[src/rtl/neo_stream_decoder.sv]
// Receive-side decoder for a WS2812 (NeoPixel) single-wire stream sampled at 50 MHz.
// Classifies high pulses into bits, assembles GRB pixels, detects latch gaps and protocol errors.
module neo_stream_decoder #(
  parameter int NUM_PIXELS   = 5,
  parameter int MIN_HIGH     = 8,
  parameter int THRESH_HIGH  = 27,
  parameter int MAX_HIGH     = 50,
  parameter int RESET_CYCLES = 2500
) (
  input  logic       clock,
  input  logic       reset,
  input  logic       neo_in,
  output logic       pixel_valid,
  output logic [2:0] pixel_index,
  output logic [7:0] green,
  output logic [7:0] red,
  output logic [7:0] blue,
  output logic       frame_done,
  output logic [3:0] pixel_count,
  output logic       overflow,
  output logic       error,
  output logic [1:0] error_code,
  output logic       busy
);

  localparam int HW = $clog2(MAX_HIGH + 1);
  localparam int LW = $clog2(RESET_CYCLES + 1);

  localparam logic [HW-1:0] HIGH_MIN  = HW'(MIN_HIGH);
  localparam logic [HW-1:0] HIGH_ONE  = HW'(THRESH_HIGH);
  localparam logic [HW-1:0] HIGH_MAX  = HW'(MAX_HIGH);
  localparam logic [LW-1:0] LOW_LAST  = LW'(RESET_CYCLES - 1);
  localparam logic [3:0]    SLOTS     = 4'(NUM_PIXELS);
  localparam logic [4:0]    PIXEL_BITS = 5'd24;

  localparam logic [1:0] ERR_GLITCH  = 2'b01;
  localparam logic [1:0] ERR_LONG    = 2'b10;
  localparam logic [1:0] ERR_PARTIAL = 2'b11;

  typedef enum logic [1:0] {
    ST_SYNC,
    ST_IDLE,
    ST_HIGH,
    ST_LOW
  } state_t;

  state_t        state;
  logic          meta;
  logic          line;
  logic          line_d;
  logic [HW-1:0] high_cnt;
  logic [LW-1:0] low_cnt;
  logic [23:0]   shift_reg;
  logic [4:0]    bit_cnt;
  logic [2:0]    slot;
  logic [3:0]    tally;

  logic rise;
  logic fall;

  assign rise = line & ~line_d;
  assign fall = ~line & line_d;
  assign busy = (state == ST_HIGH) || (state == ST_LOW);

  // NOTE: every register here is sequential state, so it is assigned with <= only;
  // blocking assignments would let later statements see half-updated values.
  always_ff @(posedge clock) begin
    if (reset) begin
      state       <= ST_SYNC;
      meta        <= 1'b0;
      line        <= 1'b0;
      line_d      <= 1'b0;
      high_cnt    <= '0;
      low_cnt     <= '0;
      shift_reg   <= '0;
      bit_cnt     <= '0;
      slot        <= '0;
      tally       <= '0;
      pixel_valid <= 1'b0;
      pixel_index <= '0;
      green       <= '0;
      red         <= '0;
      blue        <= '0;
      frame_done  <= 1'b0;
      pixel_count <= '0;
      overflow    <= 1'b0;
      error       <= 1'b0;
      error_code  <= '0;
    end else begin
      meta   <= neo_in;
      line   <= meta;
      line_d <= line;

      // NOTE: one-cycle strobes default low here and are raised only by the branch that fires them.
      pixel_valid <= 1'b0;
      frame_done  <= 1'b0;
      error       <= 1'b0;

      unique case (state)
        ST_SYNC: begin
          // Wait for a full latch gap of quiet line before trusting bit boundaries.
          if (line) begin
            low_cnt <= '0;
          end else if (low_cnt == LOW_LAST) begin
            low_cnt <= '0;
            state   <= ST_IDLE;
          end else begin
            low_cnt <= low_cnt + LW'(1);
          end
        end

        ST_IDLE: begin
          if (rise) begin
            high_cnt <= HW'(1);
            overflow <= 1'b0;
            state    <= ST_HIGH;
          end
        end

        ST_HIGH: begin
          if (fall) begin
            if (high_cnt < HIGH_MIN) begin
              error      <= 1'b1;
              error_code <= ERR_GLITCH;
              shift_reg  <= '0;
              bit_cnt    <= '0;
              slot       <= '0;
              tally      <= '0;
              low_cnt    <= '0;
              state      <= ST_SYNC;
            end else begin
              shift_reg <= {shift_reg[22:0], (high_cnt >= HIGH_ONE)};
              bit_cnt   <= bit_cnt + 5'd1;
              low_cnt   <= LW'(1);
              state     <= ST_LOW;
            end
          end else if (high_cnt == HIGH_MAX) begin
            // Line is still high one cycle beyond the longest legal pulse.
            error      <= 1'b1;
            error_code <= ERR_LONG;
            shift_reg  <= '0;
            bit_cnt    <= '0;
            slot       <= '0;
            tally      <= '0;
            low_cnt    <= '0;
            state      <= ST_SYNC;
          end else begin
            high_cnt <= high_cnt + HW'(1);
          end
        end

        ST_LOW: begin
          // A completed pixel is emitted in the first low cycle, independent of the next rise.
          if (bit_cnt == PIXEL_BITS) begin
            if ({1'b0, slot} < SLOTS) begin
              pixel_valid <= 1'b1;
              pixel_index <= slot;
              green       <= shift_reg[23:16];
              red         <= shift_reg[15:8];
              blue        <= shift_reg[7:0];
            end else begin
              overflow <= 1'b1;
            end
            bit_cnt <= '0;
            slot    <= (slot == 3'd7) ? slot : slot + 3'd1;
            tally   <= (tally == 4'd15) ? tally : tally + 4'd1;
          end

          if (rise) begin
            high_cnt <= HW'(1);
            state    <= ST_HIGH;
          end else if (low_cnt == LOW_LAST) begin
            frame_done  <= 1'b1;
            pixel_count <= tally;
            if (bit_cnt != 5'd0) begin
              error      <= 1'b1;
              error_code <= ERR_PARTIAL;
            end
            shift_reg <= '0;
            bit_cnt   <= '0;
            slot      <= '0;
            tally     <= '0;
            low_cnt   <= '0;
            state     <= ST_IDLE;
          end else begin
            low_cnt <= low_cnt + LW'(1);
          end
        end

        default: state <= ST_SYNC;
      endcase
    end
  end

endmodule
[config.mk]
export PLATFORM = asap7
export DESIGN_NAME = neo_stream_decoder
export DESIGN_NICKNAME = d
export VERILOG_FILES = /design/src/rtl/neo_stream_decoder.sv
export SDC_FILE = /design/constraint.sdc
export NUM_CORES = 1
export LEC_CHECK = 0
export BUFFER_PORTS_ARGS = -buffer_cell BUFx2_ASAP7_75t_R
export CORE_UTILIZATION = 50
export CORNER = TC
export DETAILED_ROUTE_END_ITERATION = 7
export PLACE_DENSITY = 0.82
export SLEW_MARGIN = 20
export SYNTH_ARGS = -nofsm -noshare
export SYNTH_HDL_FRONTEND = slang
export SYNTH_SLANG_ARGS = --single-unit
[constraint.sdc]
# times in ps, capacitances in fF
create_clock -name clock -period 320 [get_ports clock]
set_clock_uncertainty 15 [all_clocks]
set_input_delay 16 -clock clock [delete_from_list [all_inputs] [get_ports clock]]
set_output_delay 16 -clock clock [all_outputs]
set_load 1 [all_outputs]
==> results of run 1 <==
layer usage:
metal  global-route usage [%]  vias to the layer above
M7                          0                        -
M6                          0                        0
M5                       2.47                        0
M4                       3.21                       31
M3                       15.3                      228
M2                       17.8                     2395
M1                          -                     1866
power groups by stage:
stage / clock [mW] / sequential (mW) / combinational (mW)
floorplan: 0 / 0.370 / 0.0136
global placement: 0 / 0.370 / 0.0168
detailed placement: 0 / 0.370 / 0.0171
CTS: 0.251 / 0.355 / 0.0184
global route: 0.262 / 0.354 / 0.0199
finish: 0.248 / 0.354 / 0.0190
worst min-delay path by stage:
stage | end | slack [ps] | start
CTS | error_code[0] | 5 | reset
global route | error_code[0] | 5 | reset
finish | error_code[0] | 6 | reset
global placement | meta | 24 | neo_in
detailed placement | meta | 24 | neo_in
floorplan | meta | 7 | neo_in
layout make-up:
type	instances	area, um^2
fillers	630	49.2
repair buffers	107	9.81
inverters	54	2.39
well taps	82	2.39
flip-flops and latches	96	28.0
clock inverters	1	0.117
multi-input cells	314	31.5
clock buffers	15	2.16
per-stage QoR:
step / power [mW] / hold slack, ps / utilization (%)
2_1_floorplan: 0.384 / 7.05 / -
3_3_place_gp: 0.387 / 24.3 / 57.4
3_5_place_dp: 0.387 / 24.5 / 57.4
4_1_cts: 0.624 / 4.83 / 60.5
5_1_grt: 0.636 / 4.76 / 60.8
6_report: 0.622 / 6.24 / 60.8
cells in the mapped netlist:
master	n
OR5x1_ASAP7_75t_R	4
OA21x2_ASAP7_75t_R	10
NAND3x1_ASAP7_75t_R	2
AOI21x1_ASAP7_75t_R	6
AOI211x1_ASAP7_75t_R	2
XNOR2x2_ASAP7_75t_R	6
NAND2x1_ASAP7_75t_R	66
BUFx6f_ASAP7_75t_R	1
OR2x2_ASAP7_75t_R	9
DFFHQNx1_ASAP7_75t_R	96
OA31x2_ASAP7_75t_R	2
NOR2x1_ASAP7_75t_R	14
AO21x1_ASAP7_75t_R	16
INVx1_ASAP7_75t_R	54
OA211x2_ASAP7_75t_R	43
BUFx2_ASAP7_75t_R	30
BUFx12f_ASAP7_75t_R	2
OR4x1_ASAP7_75t_R	28
BUFx3_ASAP7_75t_R	4
AND2x2_ASAP7_75t_R	15
NOR3x1_ASAP7_75t_R	2
XOR2x2_ASAP7_75t_R	2
AOI221x1_ASAP7_75t_R	1
OR4x2_ASAP7_75t_R	2
AND3x1_ASAP7_75t_R	20
OR3x1_ASAP7_75t_R	50
OAI21x1_ASAP7_75t_R	14
worst max-delay path, delay by kind of cell (launching register included):
kind,cells,cell delay (ps)
flops,1,57
simple gates,5,161
buf+inv,2,47
compound gates,1,28
logic make-up (layout without fill, tap and decap cells):
family | after synthesis | in the layout | share of synthesized area [%]
flip-flops | 96 | 96 | 43.0
buffers and inverters | 91 | 177 | 8.57
AO/OA/AOI/OAI | 94 | 94 | 16.5
XOR/XNOR | 8 | 8 | 1.97
AND/OR/NAND/NOR | 212 | 212 | 29.9
what timing repair did:
action | in CTS | in global routing
endpoints found under the hold margin | 6 | 0
endpoints found under the setup margin | 21 | 32
resized for setup | 7 | 5
pin swaps | 37 | 35
hold buffers | 5 | 0
gates cloned | 1 | 0
setup buffers | 9 | 2
==> Flow_metrics.wiki, run 1 <==
{| class="wikitable"
! Metric !! Value
|-
| Result of the run || complete, but fails checks
|-
| Violated checks || setup timing
|-
| Netlist area before placement || 65.0 um^2
|-
| Share of cells above drive strength 1 || 36.5%
|-
| Die height || 13.4 um
|-
| Clock Sink Count || 96
|-
| Maximum number of pins on one net before global-route repair || 61
|-
| Yosys top cell area share || 43.0%
|-
| DR pass1 iterations || 4
|-
| Chain of cells forming the critical path || OR2x2 > OR4x2 > OA31x2 > OR3x1 > BUFx3 > BUFx6f > OR4x1 > NAND2x1
|-
| Synth cell types || 27
|-
| Number of diodes || 0
|-
| Number of nets in the finished design || 585
|-
| Via count of the first global-routing pass || 4303
|-
| Post-placement worst setup slack || -3.72 ps
|-
| Worst setup startpoint || low_cnt[0]
|-
| Number of standard-cell rows in the floorplan || 41
|-
| Path category of the worst min-delay check || primary input to flop
|-
| Final clock period utilization by the worst path || 101%
|-
| Setup_tns || -3.40 ps
|-
| Reg-to-reg startpoint || low_cnt[0]
|-
| Routed length on M4 || 109 um
|-
| H-Tree Level Count || 3
|-
| Synthesized area divided by synthesized cell count || 0.130 um^2
|-
| Net Switching || 128 uW
|-
| Leakage component of the power || 82.9 nW
|-
| Layout area overhead || 17.4%
|-
| Pwr Density || 8140 mW/mm^2
|-
| Terminus of the critical flop-to-flop path || shift_reg[9]
|-
| Vias per inst || 6.76
|-
| Total clock buffers created by CTS || 9
|-
| Number of nets still failing antenna checks after routing || 0
|-
| Overflow after GRT || 0
|-
| Hpwl dp || 796 um
|-
| Overall die area || 180 um^2
|-
| Number of cells on the worst reg-to-reg path || 8
|-
| Bufs on Longest Clock Path || 2
|-
| Setup repair after global routing missed its margin || true
|-
| CP endpoint kind || flop
|-
| M3 wirelength from detailed routing || 540 um
|-
| Total Routing Usage GR || 7.91%
|-
| Most frequent standard cell in the layout excluding fill and tap cells || DFFHQNx1_ASAP7_75t_R
|-
| Horiz. Die Dim || 13.4 um
|-
| Clock insertion delay at the later pin of the skew report || 66 ps
|-
| Number of hold-slack violations in the final timing report || 0
|-
| Flops & latches, synth || 96
|-
| Final number of max-transition violations || 0
|-
| Crit-path slowest cell || DFFHQNx1_ASAP7_75t_R
|-
| Fin cells || 669
|-
| Max reg flops || 24
|-
| Worst Setup Path Type || flop to flop
|-
| Total length of routed wires || 1120 um
|-
| Number of I/O port buffers || 40
|-
| Clock period minus worst slack || 322 ps
|-
| Worst Hold Depth || 4
|-
| Post-route setup slack || -1.85 ps
|-
| Vias || 4520
|-
| Worst Path Max Fanout || 5
|-
| Effective utilization at floorplan || 51.8%
|-
| Switching fraction of total power || 20.6%
|-
| Average routed wire per standard cell || 1.67 um
|-
| Combinational cell fraction of total power || 3.1%
|-
| Least-Margin Pin Slew || 158 ps
|-
| Worst slew slack as a fraction of its limit || 50.7%
|-
| Peak ir drop on the vdd network || 3.01 mV
|-
| Final Cell Area || 76.3 um^2
|-
| Leading cell types in the layout, fill and taps excluded || DFFHQNx1_ASAP7_75t_R, NAND2x1_ASAP7_75t_R, INVx1_ASAP7_75t_R
|-
| Highest clock rate || 3110 MHz
|-
| Minimum setup slack among reg-to-reg paths || -2 ps
|-
| Internal power of the cells || 493 uW
|-
| Number of I/O pins || 41
|-
| Portion of total power attributed to sequential cells || 57.0%
|-
| Cell Count Post-Placement || 636
|-
| Floorplan core area || 126 um^2
|-
| Peak per-stage delay on the critical path || 57 ps
|-
| Register area share after synthesis || 43.0%
|-
| Arrival time at the worst endpoint || 360 ps
|-
| Synth warn || 1
|-
| Endpoint of the worst setup timing path || shift_reg[9]
|-
| Routed M2 length || 434 um
|-
| Placed Area || 72.1 um^2
|-
| Power share of the clock group || 39.9%
|-
| Drc violations || 0
|-
| Finish-stage setup viols || 3
|-
| Data required time at the worst endpoint || 358 ps
|-
| Library cell with the largest summed area after synthesis || DFFHQNx1_ASAP7_75t_R
|-
| Syn Nets || 504
|-
| TritonCTS clock tree || built
|-
| Detailed router's first-iteration violation count || 124
|-
| Critical path launch point type || flop
|-
| Clock root buffer || BUFx4_ASAP7_75t_R
|-
| Worst-path clk slew || 27 ps
|-
| Count of mapped cells out of synthesis || 501
|-
| Max cap viols || 0
|-
| Routability congestion estimate from global placement || 0.561
|-
| Top routing layer in use || M5
|-
| Top cells by area, synth || DFFHQNx1_ASAP7_75t_R, NAND2x1_ASAP7_75t_R, OA211x2_ASAP7_75t_R
|-
| First-pass GRT wire length || 1880 um
|}
(Power assumes the default switching activity.)
==> run 2, diff against run 1 <==
Settings changed: HOLD_SLACK_MARGIN set to 12.0, RECOVER_POWER set to 25.
==> run 2 against run 1 <==
Compared with the run above: routed wire length increased by 0.54%; critical endpoint unchanged; first-iteration DRC count is 3.2% lower; non-clock buffer count up 1; critical path type unchanged; the flow still finishes with violations (setup timing); register-to-register slack about the same; combinational power is essentially flat; core utilization is 0.058 points higher; largest cell class unchanged; die area did not move; clock power barely moved; flip-flop and latch count unchanged; hold slack better by 14 ps.
==> Flow_metrics.wiki, run 2 (same netlist as run 1, synthesis figures left out) <==
{| class="wikitable"
! Metric !! Value
|-
| Worst Path Max Fanout || 5
|-
| Setup repair after global routing missed its margin || true
|-
| Buf+Inv Stages, Crit Path || 2
|-
| Worst-path clk slew || 27 ps
|-
| Floorplan core area || 126 um^2
|-
| Final number of max-transition violations || 0
|-
| Chain of cells forming the critical path || OR2x2 > OR4x2 > OA31x2 > OR3x1 > BUFx3 > BUFx6f > OR4x1 > NAND2x1
|-
| Cell Count Post-Placement || 636
|-
| Maximum number of pins on one net before global-route repair || 61
|-
| Detailed router's first-iteration violation count || 120
|-
| Clock period minus worst slack || 322 ps
|-
| H-Tree Level Count || 3
|-
| Layout area overhead || 17.5%
|-
| Total Routing Usage GR || 7.93%
|-
| Post-route setup slack || -1.90 ps
|-
| Violated checks || setup timing
|-
| Clock insertion delay at the later pin of the skew report || 66 ps
|-
| Number of I/O port buffers || 40
|-
| Bufs on Longest Clock Path || 2
|-
| M3 wirelength from detailed routing || 547 um
|-
| Crit-path slowest cell || DFFHQNx1_ASAP7_75t_R
|-
| Number of nets in the finished design || 586
|-
| First-pass GRT wire length || 1890 um
|-
| Leading cell types in the layout, fill and taps excluded || DFFHQNx1_ASAP7_75t_R, NAND2x1_ASAP7_75t_R, INVx1_ASAP7_75t_R
|-
| Horiz. Die Dim || 13.4 um
|-
| Fin cells || 670
|-
| Result of the run || complete, but fails checks
|-
| Final clock period utilization by the worst path || 101%
|-
| Number of standard-cell rows in the floorplan || 41
|-
| Worst slew slack as a fraction of its limit || 51.8%
|-
| Data required time at the worst endpoint || 358 ps
|-
| Number of nets still failing antenna checks after routing || 0
|-
| Critical path launch point type || flop
|-
| Peak per-stage delay on the critical path || 57 ps
|-
| Post-placement worst setup slack || -3.72 ps
|-
| Path category of the worst min-delay check || primary input to flop
|-
| Pwr Density || 8140 mW/mm^2
|-
| Total clock buffers created by CTS || 9
|-
| Clock Sink Count || 96
|-
| Finish-stage setup viols || 2
|-
| Number of hold-slack violations in the final timing report || 0
|-
| Overall die area || 180 um^2
|-
| Number of diodes || 0
|-
| Share of cells above drive strength 1 || 36.6%
|-
| Via count of the first global-routing pass || 4313
|-
| Max cap viols || 0
|-
| Vias || 4528
|-
| Routed length on M4 || 105 um
|-
| Arrival time at the worst endpoint || 360 ps
|-
| Clock root buffer || BUFx4_ASAP7_75t_R
|-
| Least-Margin Pin Slew || 154 ps
|-
| Effective utilization at floorplan || 51.8%
|-
| Max reg flops || 24
|-
| Routability congestion estimate from global placement || 0.561
|-
| Drc violations || 0
|-
| Vias per inst || 6.76
|-
| Util after Layout || 60.9%
|-
| Peak ir drop on the vdd network || 3.01 mV
|-
| Leakage component of the power || 83.0 nW
|-
| Hpwl dp || 796 um
|-
| CP endpoint kind || flop
|-
| Highest clock rate || 3110 MHz
|-
| DR pass1 iterations || 4
|-
| Routed M2 length || 438 um
|-
| TritonCTS clock tree || built
|-
| Overflow after GRT || 0
|-
| Number of I/O pins || 41
|-
| Most frequent standard cell in the layout excluding fill and tap cells || DFFHQNx1_ASAP7_75t_R
|-
| Total Power || 622 uW
|-
| Total length of routed wires || 1120 um
|-
| Worst Setup Path Type || flop to flop
|-
| Average routed wire per standard cell || 1.68 um
|-
| Family with the most delay on the worst path || simple AND/OR/NAND/NOR gates
|-
| Die height || 13.4 um
|}
-- run 2: final timing paths --
kind | slack, ps | start | cells past startpoint | end
setup / recovery | -2 | low_cnt[0] | 8 | shift_reg[9]
hold / removal | 20 | neo_in | 6 | meta
hold reg to reg | 34 | meta | 1 | line
setup reg to reg | -2 | low_cnt[0] | 8 | shift_reg[9]
-- run 2: what timing repair did --
| item | in CTS | in global routing |
|---|---|---|
| gates cloned | 1 | 0 |
| pin swaps | 37 | 35 |
| gates resized for setup | 7 | 5 |
| endpoints found under the setup margin | 21 | 32 |
| endpoints found under the hold margin | 7 | 0 |
| hold buffers | 6 | 0 |
| setup buffers | 9 | 2 |
-- run 2: metal layers --
layer | global-route usage, % | share of wire, %
M7 | 0 | 0
M6 | 0 | 0
M5 | 2.47 | 2.9
M4 | 3.21 | 9.3
M3 | 15.3 | 49
M2 | 17.8 | 39
-- run 2: worst reg2reg max path, stage delays in order (launching register included) --
cell and delay, ps:
DFFHQNx1_ASAP7_75t_R 57, OR2x2_ASAP7_75t_R 28, OR4x2_ASAP7_75t_R 47, OA31x2_ASAP7_75t_R 28
OR3x1_ASAP7_75t_R 37, BUFx3_ASAP7_75t_R 27, BUFx6f_ASAP7_75t_R 20, OR4x1_ASAP7_75t_R 36
NAND2x1_ASAP7_75t_R 14
-- run 2: cell type report --
class	instances	area, um^2
clock inverter	1	0.117
timing repair buffer	108	9.89
clock buffer	15	2.16
sequential	96	28.0
fill	631	49.1
tap	82	2.39
inverter	54	2.39
multi-input combinational	314	31.5
-- run 2: power breakdown --
group / switching [mW] / internal (mW) / leakage, nW / total [mW]
registers: 0.000717 / 0.354 / 21.0 / 0.354
clock network: 0.116 / 0.132 / 3.07 / 0.248
logic: 0.0112 / 0.00796 / 58.9 / 0.0192
total: 0.128 / 0.493 / 83.0 / 0.622
-- run 2: per-stage QoR --
stage	hold WS, ps	area, um^2	setup TNS (ps)
floorplan	7.05	65.0	-540
global placement	24.3	72.1	0
detailed placement	24.5	72.1	-49.4
CTS	16.4	76.0	-30.0
global route	17.2	76.4	-148
finish	20.2	76.4	-3.34
